[config.mk]
export PLATFORM = asap7
export DESIGN_NAME = spi_master_ctrl
export DESIGN_NICKNAME = d
export VERILOG_FILES = /design/src/rtl/spi_master_ctrl.sv
export SDC_FILE = /design/constraint.sdc
export NUM_CORES = 1
export LEC_CHECK = 0
export BUFFER_PORTS_ARGS = -buffer_cell BUFx3_ASAP7_75t_R
export CORE_ASPECT_RATIO = 0.9
export CORE_UTILIZATION = 50
export CORNER = TC
export DETAILED_ROUTE_END_ITERATION = 8
export PLACE_DENSITY = 0.74
export SLEW_MARGIN = 20
export SYNTH_ARGS = -nofsm -noshare
export SYNTH_HDL_FRONTEND = slang
export SYNTH_SLANG_ARGS = --single-unit
[constraint.sdc]
# times in ps, capacitances in fF
create_clock -name clk -period 316 [get_ports clk]
set_clock_uncertainty 5 [all_clocks]
set_input_delay 79 -clock clk [delete_from_list [all_inputs] [get_ports clk]]
set_output_delay 79 -clock clk [all_outputs]
set_load 2 [all_outputs]
[src/rtl/spi_master_ctrl.sv]
// SPI master sequencing 10-bit command frames (2-bit op + 8-bit payload) to the SPI RAM slave.
// Optional SPI_CTRL_AUTO_RD_EN: an op-10 command also runs the op-11 read-data frame.
module spi_master_ctrl #(
    parameter int RD_GAP   = 1,
    parameter int IDLE_CYC = 1
) (
    input  logic       clk,
    input  logic       rst_n,
    input  logic       cmd_valid,
    output logic       cmd_ready,
    input  logic [1:0] cmd_op,
    input  logic [7:0] cmd_data,
    output logic       rsp_valid,
    output logic [7:0] rsp_data,
    output logic       busy,
    output logic       MOSI,
    input  logic       MISO,
    output logic       SS_n
);

    localparam logic [2:0] IDLE  = 3'd0;
    localparam logic [2:0] CHK   = 3'd1;
    localparam logic [2:0] SHIFT = 3'd2;
    localparam logic [2:0] GAP   = 3'd3;
    localparam logic [2:0] RECV  = 3'd4;
    localparam logic [2:0] TAIL  = 3'd5;

    localparam logic [3:0] GAP_LAST  = 4'(RD_GAP - 1);
    localparam logic [3:0] TAIL_LAST = 4'(IDLE_CYC - 1);
    localparam logic [9:0] RD_FRAME  = {2'b11, 8'h00};

    logic [2:0] st, st_n;
    logic [3:0] cnt, cnt_n;
    logic [9:0] frame, frame_n;
    logic [6:0] cap;
    logic       accept;
    logic       rd_end;
    logic       sel_n;
    logic       mosi_n;

`ifdef SPI_CTRL_AUTO_RD_EN
    logic auto, auto_n;
`endif

    assign cmd_ready = (st == IDLE);
    assign accept    = cmd_valid && cmd_ready;
    assign rd_end    = (st == RECV) && (cnt == 4'd0);

    always_comb begin
        st_n    = st;
        cnt_n   = cnt;
        frame_n = frame;
`ifdef SPI_CTRL_AUTO_RD_EN
        auto_n  = auto;
`endif
        case (st)
            IDLE: begin
                if (accept) begin
                    st_n    = CHK;
                    frame_n = (cmd_op == 2'b11) ? RD_FRAME : {cmd_op, cmd_data};
`ifdef SPI_CTRL_AUTO_RD_EN
                    auto_n  = (cmd_op == 2'b10);
`endif
                end
            end
            CHK: begin
                st_n  = SHIFT;
                cnt_n = 4'd9;
            end
            SHIFT: begin
                if (cnt != 4'd0) begin
                    cnt_n = cnt - 4'd1;
                end else if (frame[9:8] != 2'b11) begin
                    st_n  = TAIL;
                    cnt_n = TAIL_LAST;
                end else if (RD_GAP == 0) begin
                    st_n  = RECV;
                    cnt_n = 4'd7;
                end else begin
                    st_n  = GAP;
                    cnt_n = GAP_LAST;
                end
            end
            GAP: begin
                if (cnt != 4'd0) begin
                    cnt_n = cnt - 4'd1;
                end else begin
                    st_n  = RECV;
                    cnt_n = 4'd7;
                end
            end
            RECV: begin
                if (cnt != 4'd0) begin
                    cnt_n = cnt - 4'd1;
                end else begin
                    st_n  = TAIL;
                    cnt_n = TAIL_LAST;
                end
            end
            TAIL: begin
                if (cnt != 4'd0) begin
                    cnt_n = cnt - 4'd1;
                end else begin
                    st_n = IDLE;
`ifdef SPI_CTRL_AUTO_RD_EN
                    // chained read-data frame after the rd-addr tail
                    if (auto) begin
                        st_n    = CHK;
                        frame_n = RD_FRAME;
                        auto_n  = 1'b0;
                    end
`endif
                end
            end
            default: st_n = IDLE;
        endcase
    end

    // Outputs are registered from the next state so they line up with it.
    always_comb begin
        sel_n  = (st_n == CHK) || (st_n == SHIFT) ||
                 (st_n == GAP) || (st_n == RECV);
        mosi_n = 1'b0;
        if (st_n == CHK) begin
            mosi_n = frame_n[9];
        end else if (st_n == SHIFT) begin
            mosi_n = frame_n[cnt_n];
        end
    end

    always_ff @(posedge clk or negedge rst_n) begin
        if (!rst_n) begin
            st        <= IDLE;
            cnt       <= 4'd0;
            frame     <= 10'd0;
            cap       <= 7'd0;
            SS_n      <= 1'b1;
            MOSI      <= 1'b0;
            busy      <= 1'b0;
            rsp_valid <= 1'b0;
            rsp_data  <= 8'h00;
`ifdef SPI_CTRL_AUTO_RD_EN
            auto      <= 1'b0;
`endif
        end else begin
            st        <= st_n;
            cnt       <= cnt_n;
            frame     <= frame_n;
            SS_n      <= !sel_n;
            MOSI      <= mosi_n;
            busy      <= (st_n != IDLE);
            rsp_valid <= rd_end;
`ifdef SPI_CTRL_AUTO_RD_EN
            auto      <= auto_n;
`endif
            if (st == RECV) begin
                cap <= {cap[5:0], MISO};
            end
            if (rd_end) begin
                rsp_data <= {cap, MISO};
            end
        end
    end

endmodule

==> qor.yml, run 1 <==
grt_pass1_vias: 1810
async_flop_share_pct: 100.0
cp_top_family: "compound AO/OA/AOI/OAI gates"
dpl.cell_count: 330
finalHoldViolCount: 0
yosys_warnings: 1
p_leak_nw: 28.89
place.gp.congestion: 0.5567
crit_arrival_ps: 357
crit_type: "reg2reg"
maxSlewHeadroom_pct: 64.12
core_um2: 56.86
crit_required_ps: 346
yosysUniqueCellTypes: 37
die_area_um2: 94.99
hold_buffers: 0
min_period_over_period_pct: 103.5
grt_pass1_wl_um: 795
period_minus_slack_ps: 326.9
stdcell_count: 348
fin_ws_ps: -10.94
rsz0062_at_grt: "yes"
dpl_cell_area_um2: 36.11
outcome: "finished with violations"
vias: 2102
cts-root-buf: "BUFx2"
synth_area_um2: 29.99
port_buffers: 26
clk_transition_reported_paths_ps: 34
syn_avg_cell_area_um2: 0.1442
fmax_mhz: 3059
ir_drop_uv: 5987
hold_class: "in2async"
drtIter0Drc: 44
antenna_left: 0
setup_violations: 1
clockBufferDepth: 2
cts_buffers: 5
drt-vias-per-instance: 6.040
num_rows: 26
finalInstanceArea_um2: 38.01
cts_sinks: 36
layout_commonest_cell: "BUFx3"
cp-end-kind: "flip-flop"
synth_flop_cell: "DFFASRHQNx1"
start_util_pct: 52.74
antennaDiodeCount: 0
grt_usage_pct: 6.561
gr-total-overflow: 0
cp_slowest_cell: "DFFASRHQNx1"
final_cell_mix: "BUFx3 (55), DFFASRHQNx1 (36), TIEHIx1 (36)"
dr.pass1.iters: 3
totalWireLength_um: 515
drive_gt1_share_pct: 40.54
clk_latency_ps: 52
slew_viol_final: 0
die_x_um: 10.16
die_h_um: 9.347
violations: "setup timing"
synthToLayoutAreaGrowth_pct: 26.74
nets: 309
hpwl_um: 377.6
htreeDepth: 2
grt_max_degree: 37
ios: 27
syn_inst: 208
yosysSeqAreaShare_pct: 45.50
crit_chain: "BUFx6f, BUFx6f, NAND2x1, OA221x2, AO221x2, INVx5, AO211x2, AND5x1, AO221x2"
p_per_area_mw_per_mm2: 23120
drc: 0
critPathBufInv: 3
pre_cts_slack_ps: -11.53
wl_per_cell_um: 1.480
tritoncts: "built"
tightest_slew_ps: 114.8
start_kind: "flip-flop"
crit_fanout: 10
final_util_pct: 66.85
maxCapViolations: 0
ys_ff_latch: 36
worst_path_largest_cell_delay_ps: 68
layout make-up:
cell class,instances,area (um2)
tie,36,1.575
sequential,36,13.65
inverter,26,1.196
tap,52,1.516
multi-input combinational,130,13.59
clock buffer,8,0.9477
timing repair buffer,60,5.540
fill,283,18.85
synth_stat cells, drive strengths merged, types with 2 or more instances:
cell	number	area (um2)
AND4	6	0.6269
AO32	3	0.3499
NAND2	20	1.750
AND3	10	0.8894
OR3	4	0.3499
AO221	6	0.9185
AND2	14	1.225
OA21	10	1.021
INV	26	1.196
OA211	2	0.2333
OR4	3	0.3353
DFFASRHQN	36	13.65
AO21	11	0.9623
AO211	2	0.4666
AOI21	7	0.8165
NOR2	9	0.7873
OR2	11	0.9623
NOR3	2	0.3208
XNOR2	2	0.3208
BUF	16	1.618
layer usage:
metal | vias to the layer above | routed length, um | global-route usage, %
M7 | - | 0 | 0
M6 | 0 | 0 | 0
M5 | 0 | 19 | 2.234
M4 | 21 | 62 | 3.029
M3 | 120 | 229 | 11.01
M2 | 1129 | 204 | 16.35
M1 | 832 | - | -
cells by family after synthesis:
kind of cell / Yosys count / share of synthesized area [%]
compound gates: 46 / 18.81
simple gates: 80 / 24.55
buf+inv: 42 / 9.383
other cells: 1 / 0.1458
flops: 36 / 45.50
xor+xnor: 3 / 1.604
final timing paths:
kind,slack [ps],endpoint,start,cells past startpoint
worst max-delay path,-11,MOSI$_DFF_PN0_,st[2]$_DFF_PN0_,9
worst min-delay path,30,rsp_data[3]$_DFFE_PN0P_,rst_n,1
worst max register to register,-11,MOSI$_DFF_PN0_,st[2]$_DFF_PN0_,9
worst min register to register,54,cap[6]$_DFFE_PN0P_,cap[6]$_DFFE_PN0P_,1
max in group asynchronous,223,SS_n$_DFF_PN1_,rst_n,1
min in group clk,38,cap[0]$_DFFE_PN0P_,MISO,2
report_power, final:
group	total [mW]	internal [mW]	switching, mW
clock	0.0976	0.0530	0.0445
sequential	0.246	0.205	0.0406
combinational	0.535	0.294	0.241
registers in the layout (all words and copies together), names as in the netlist:
signal / flops
MOSI: 1
SS_n: 1
busy: 1
cap: 7
cnt: 4
frame: 10
rsp_data: 8
rsp_valid: 1
st: 3
stage by stage:
step,hold slack (ps),total power [mW],TNS (ps)
after floorplan,47.33,0.6654,-6.787
after global placement,55.54,0.7507,-9.765
after detailed placement,56.99,0.7536,-11.53
after CTS,31.18,0.8564,-6.974
after global routing,28.58,0.9100,-17.16
final,30.29,0.8789,-10.94
repair_timing:
item | in CTS | in global routing
gates cloned | 0 | 1
setup buffers | 2 | 7
setup endpoints to repair | 1 | 2
gates resized for setup | 0 | 0
pin swaps | 2 | 2
Power figures use the tool's default switching activity.
==> run 2: changes to the inputs <==
GPL_TIMING_DRIVEN = 0   (was default)
==> qor.yml, run 2 (same netlist as run 1, synthesis figures left out) <==
outcome: "finished with violations"
violations: "setup timing"
grt_max_degree: 37  # unchanged
top_register: "frame"
crit_required_ps: 345  # about the same
grt_pass1_wl_um: 841  # +5.8%
largest_register_ffs: 10  # unchanged
dr.pass1.iters: 2  # -1
period_minus_slack_ps: 328.0  # +1.018 ps
drive_gt1_share_pct: 40.48  # -0.056 points
fmax_mhz: 3049  # -0.31%
r2r-start: "cnt[0]$_DFF_PN0_"
grt_util_m4_pct: 2.371  # -0.66 points
crit_type: "reg2reg"
crit_fanout: 5  # -5
grt_usage_pct: 6.934  # +0.37 points
antenna_left: 0  # unchanged
tritoncts: "built"
ir_drop_uv: 5045  # -16%
grt-busiest-layer: "M2"
top_regs: "frame: 10 flops, rsp_data: 8 flops, cap: 7 flops"
fin_ws_ps: -11.96  # -1.018 ps
totalWireLength_um: 499  # -3.1%
dpl.cell_count: 321  # -2.7%
dpl_cell_area_um2: 35.31  # -2.2%
drc: 0  # unchanged
drtIter0Drc: 43  # -2.3%
hold_class: "in2async"
synthToLayoutAreaGrowth_pct: 24.40
hold_buffers: 0  # unchanged
min_period_over_period_pct: 103.8  # +0.32 points
stdcell_count: 341  # -2.0%
wl_per_cell_um: 1.463  # -1.1%
slew_viol_final: 0  # unchanged
die_x_um: 10.16  # unchanged
crit_arrival_ps: 357  # about the same
setup_violations: 1  # unchanged
grt_pass1_vias: 1868  # +3.2%
maxSlewHeadroom_pct: 64.65  # +0.53 points
p_per_area_mw_per_mm2: 22760  # -1.6%
final_cell_mix: "BUFx3 (41), DFFASRHQNx1 (36), TIEHIx1 (36)"
gr-total-overflow: 0  # unchanged
layout_commonest_cell: "BUFx3"
clk_transition_reported_paths_ps: 31  # -3 ps
cts_sinks: 36  # unchanged
htreeDepth: 2  # unchanged
holdWs_ps: 30.02  # -0.2709 ps
pre_cts_slack_ps: -27.24  # -15.71 ps
ios: 27  # unchanged
finalInstanceArea_um2: 37.31  # -1.8%
wl_m4_um: 51  # -18%
cp-end-kind: "flip-flop"
core_um2: 56.86  # unchanged
tightest_slew_ps: 113.1  # -1.703 ps
crit_path_start: "cnt[0]$_DFF_PN0_"
p_leak_nw: 27.68  # -4.2%
die_h_um: 9.347  # unchanged
use_m2_pct: 17.31  # +0.96 points
port_buffers: 26  # unchanged
cts_buffers: 5  # unchanged
maxCapViolations: 0  # unchanged
start_util_pct: 52.74  # unchanged
antennaDiodeCount: 0  # unchanged
die_area_um2: 94.99  # unchanged
start_kind: "flip-flop"
hpwl_um: 370.5  # -1.9%
clockBufferDepth: 2  # unchanged
place.gp.congestion: 0.5696  # +2.3%
cts-root-buf: "BUFx2"
finalHoldViolCount: 0  # unchanged
clk_latency_ps: 51  # about the same
wl_m3_um: 224  # -2.2%
use_m3_pct: 12.13  # +1.1 points
wl_m2_um: 203  # -0.49%
num_rows: 26  # unchanged
power.total_mw: 0.8491  # -3.4%
vias: 2097  # -0.24%
rsz0062_at_grt: "yes"
nets: 303  # -1.9%
drt-vias-per-instance: 6.150  # +1.8%
[run 2: critical path, stage by stage (launching register included)]
cell	delay, ps
DFFASRHQNx1	65
BUFx6f	23
AND4x1	18
BUFx6f	18
OA221x2	34
AO221x2	49
INVx5	11
AO211x2	22
AND5x1	35
AO221x2	29
[run 2: what timing repair did]
action	in CTS	in global routing
setup buffers	9	4
setup endpoints to repair	9	3
resized for setup	8	1
pin swaps	4	0
[run 2: final timing paths]
path,to,slack (ps),cells past startpoint
setup reg to reg,MOSI$_DFF_PN0_,-12,9
min in group clk,cap[0]$_DFFE_PN0P_,39,2
hold reg to reg,cap[6]$_DFFE_PN0P_,53,1
max in group asynchronous,SS_n$_DFF_PN1_,224,1
setup / recovery,MOSI$_DFF_PN0_,-12,9
hold / removal,busy$_DFF_PN0_,30,1
[run 2: report_power, final]
part	internal (mW)	switching, mW	leakage (nW)
Clock	0.0325	0.0414	0.716
Sequential	0.206	0.0352	5.99
Combinational	0.291	0.243	21.0
Total	0.529	0.320	27.7
[run 2: through the flow]
step	utilization (%)	setup TNS (ps)
floorplan	-	-6.787
global placement	62.10	-57.27
detailed placement	62.10	-69.15
CTS	64.97	-11.82
global route	65.62	-18.32
finish	65.62	-11.96
[run 2: final cells by class]
| class | count | area (um2) |
|---|---|---|
| plain buffers | 16 | 1.793 |
| clock buffers | 7 | 0.6415 |
| fillers | 330 | 19.55 |
| inverters | 26 | 1.210 |
| multi-input cells | 129 | 13.52 |
| flip-flops and latches | 36 | 13.65 |
| well taps | 52 | 1.516 |
| tie cells | 36 | 1.575 |
| repair buffers | 39 | 3.412 |
[run 2: layer usage]
layer	vias to the layer above	share of wire (%)
M5	0	4.2
M4	22	10
M1	816	-
M6	0	0
M2	1156	41
M3	103	45
M7	-	0
==> run 3: changes to the inputs <==
ABC_AREA = 1   (was default)
==> qor.yml, run 3 <==
p_leak_nw: 25.04  # -9.5%
antenna_left: 0  # unchanged
wl_per_cell_um: 1.340  # -8.4%
async_flop_share_pct: 100.0  # unchanged
min_period_over_period_pct: 97.16  # -6.6 points
clk_latency_ps: 53  # +2 ps
vias: 1980  # -5.6%
maxSlewHeadroom_pct: 65.80  # +1.1 points
grt_pass1_vias: 1878  # +0.54%
place.gp.congestion: 0.5157  # -9.5%
dr.pass1.iters: 2  # unchanged
htreeDepth: 2  # unchanged
critPathBufInv: 2  # -1
p_sw_mw: 0.4191  # +31%
stdcell_count: 353  # +3.5%
synth_flop_cell: "DFFASRHQNx1"
internal_power_mw: 0.5087  # -3.9%
cts-root-buf: "BUFx2"
die_area_um2: 95.77  # +0.82%
syn_inst: 220  # +5.8%
grt_max_degree: 37  # unchanged
port_buffers: 25  # -3.8%
crit_arrival_ps: 223  # -134 ps
dpl.cell_count: 334  # +4.0%
crit_fanout: 8  # +3
grt_usage_pct: 6.694  # -0.24 points
maxCapViolations: 0  # unchanged
synth_comb_area_leader: "simple AND/OR/NAND/NOR gates"
period_minus_slack_ps: 307.0  # -20.92 ps
nets: 312  # +3.0%
post-synth-top-count-cell: "INVx1"
die_x_um: 10.21  # +0.41%
p_per_area_mw_per_mm2: 24650  # +8.3%
crit_chain: "BUFx6f, NAND2x2, NOR2x2, BUFx3"
num_rows: 27  # +3.8%
final_cell_mix: "INVx1 (37), DFFASRHQNx1 (36), TIEHIx1 (36)"
synth-adder-area-share_pct: 0  # unchanged
drtIter0Drc: 30  # -30%
finalHoldViolCount: 0  # unchanged
ios: 27  # unchanged
yosysUniqueCellTypes: 28  # -24%
synth-compound-area-share_pct: 18.91  # +0.099 points
synth_top_area_share_pct: 45.04  # -0.46 points
worst_path_largest_cell_delay_ps: 66  # +2 ps
slew_viol_final: 0  # unchanged
tightest_slew_ps: 109.4  # -3.675 ps
totalWireLength_um: 473  # -5.2%
hold_class: "in2async"
tritoncts: "built"
hpwl_um: 353.2  # -4.7%
drt-vias-per-instance: 5.609  # -8.8%
synth_area_um2: 30.30  # +1.0%
power.total_mw: 0.9278  # +9.3%
antennaDiodeCount: 0  # unchanged
cts_sinks: 36  # unchanged
cts_buffers: 5  # unchanged
die_h_um: 9.385  # +0.41%
synth.largest_area_cell: "DFFASRHQNx1"
cp_slowest_cell: "DFFASRHQNx1"
drc: 0  # unchanged
yosysSeqAreaShare_pct: 45.04  # -0.46 points
fill_cells: 316  # -4.2%
syn_avg_cell_area_um2: 0.1377  # -4.5%
largest_register_ffs: 10  # unchanged
clockBufferDepth: 2  # unchanged
clk_transition_reported_paths_ps: 36  # +5 ps
synth-simple-area-share_pct: 24.78  # +0.23 points
ys_ff_latch: 36  # unchanged
layout_commonest_cell: "INVx1"
clock_power_share_pct: 9.9  # +1.2 points
crit_required_ps: 232  # -113 ps
yosys_warnings: 1  # unchanged
comb_power_share_pct: 63.2  # +0.3 points
ir_drop_uv: 5665  # +12%
top_regs: "frame: 10 flops, rsp_data: 8 flops, cap: 7 flops"
start_kind: "flip-flop"
synth_common_cells: "INVx1 (37), DFFASRHQNx1 (36), NOR2x1 (25)"
final_util_pct: 63.33  # -2.3 points
drive_gt1_share_pct: 28.09  # -12 points
setup_violations: 0  # -1
rsz0062_at_grt: "yes"
synth_area_leaders: "DFFASRHQNx1 (45%), NOR2x1 (7.2%), AO21x1 (6.4%)"
synthToLayoutAreaGrowth_pct: 24.26
core_um2: 59.44  # +4.5%
grt_pass1_wl_um: 815  # -3.1%
outcome: "finished clean"
fmax_mhz: 3257  # +6.8%
register_area_um2: 13.65  # unchanged
cp-end-kind: "output pin"
cp_top_family: "flip-flops"
multi_input_area_um2: 13.76  # +1.8%
synth-xor-area-share_pct: 1.107  # -0.50 points
switching_share_pct: 45.17  # +7.5 points
pwr-share-seq_pct: 26.9  # -1.5 points
gr-total-overflow: 0  # unchanged
crit_type: "reg2out"
start_util_pct: 50.97  # -1.8 points
top_register: "frame"
[run 3: through the flow]
step / hold slack [ps] / TNS (ps) / cell area [um2] / setup slack [ps]
2_1_floorplan: 47.33 / 0 / 31.83 / 12.67
3_3_place_gp: 58.45 / -15.06 / 35.59 / -12.44
3_5_place_dp: 58.75 / -17.88 / 35.59 / -13.27
4_1_cts: 29.10 / 0 / 36.83 / 2.917
5_1_grt: 27.83 / -7.131 / 37.65 / -5.989
6_report: 27.77 / 0 / 37.65 / 8.967
[run 3: cell type report]
cell class                 instances  share of cell area (%)
inverter                          44                   5.809
multi-input combinational        132                   36.56
tie                               36                   4.183
sequential                        36                   36.25
buffer                             7                   2.169
timing repair buffer              36                   8.521
tap                               54                   4.183
clock buffer                       7                   2.053
clock inverter                     1                  0.2711
[run 3: path summary, 6_finish.rpt]
check                                   start                  to  slack (ps)  cells past startpoint
min reg2reg                frame[9]$_DFF_PN0_  frame[9]$_DFF_PN0_          57                      1
max reg2reg                   st[2]$_DFF_PN0_      MOSI$_DFF_PN0_           9                     12
max in group asynchronous               rst_n      SS_n$_DFF_PN1_         224                      1
min in group clk                         MISO  cap[0]$_DFFE_PN0P_          36                      2
min                                     rst_n     st[1]$_DFF_PN0_          28                      1
max                           st[1]$_DFF_PN0_           cmd_ready           9                      4
[run 3: power groups by stage]
stage	sequential (mW)	clock [mW]	combinational [mW]
6_report	0.249	0.0918	0.587
3_3_place_gp	0.257	0	0.543
2_1_floorplan	0.255	0	0.468
5_1_grt	0.253	0.0965	0.619
4_1_cts	0.250	0.0933	0.560
3_5_place_dp	0.258	0	0.546
[run 3: per-layer routing]
layer	up-vias	track usage [%]	wire (um)
M1	800	-	-
M2	1072	16.06	190
M3	84	12.35	231
M4	24	1.832	31
M5	0	2.846	19
M6	0	0	0
M7	-	0	0
[run 3: cell families (layout without fill, tap and decap cells)]
logic type | after synthesis | count (layout)
simple gates | 75 | 75
compound gates | 55 | 55
buf+inv | 51 | 95
flops | 36 | 36
xor+xnor | 2 | 2
other cells | 1 | 36
[run 3: timing repair]
action | CTS | global route
setup endpoints to repair | 2 | 3
pin swaps | 1 | 10
hold buffers | 0 | 0
cloned | 0 | 0
setup buffers | 2 | 9
resized for setup | 1 | 2
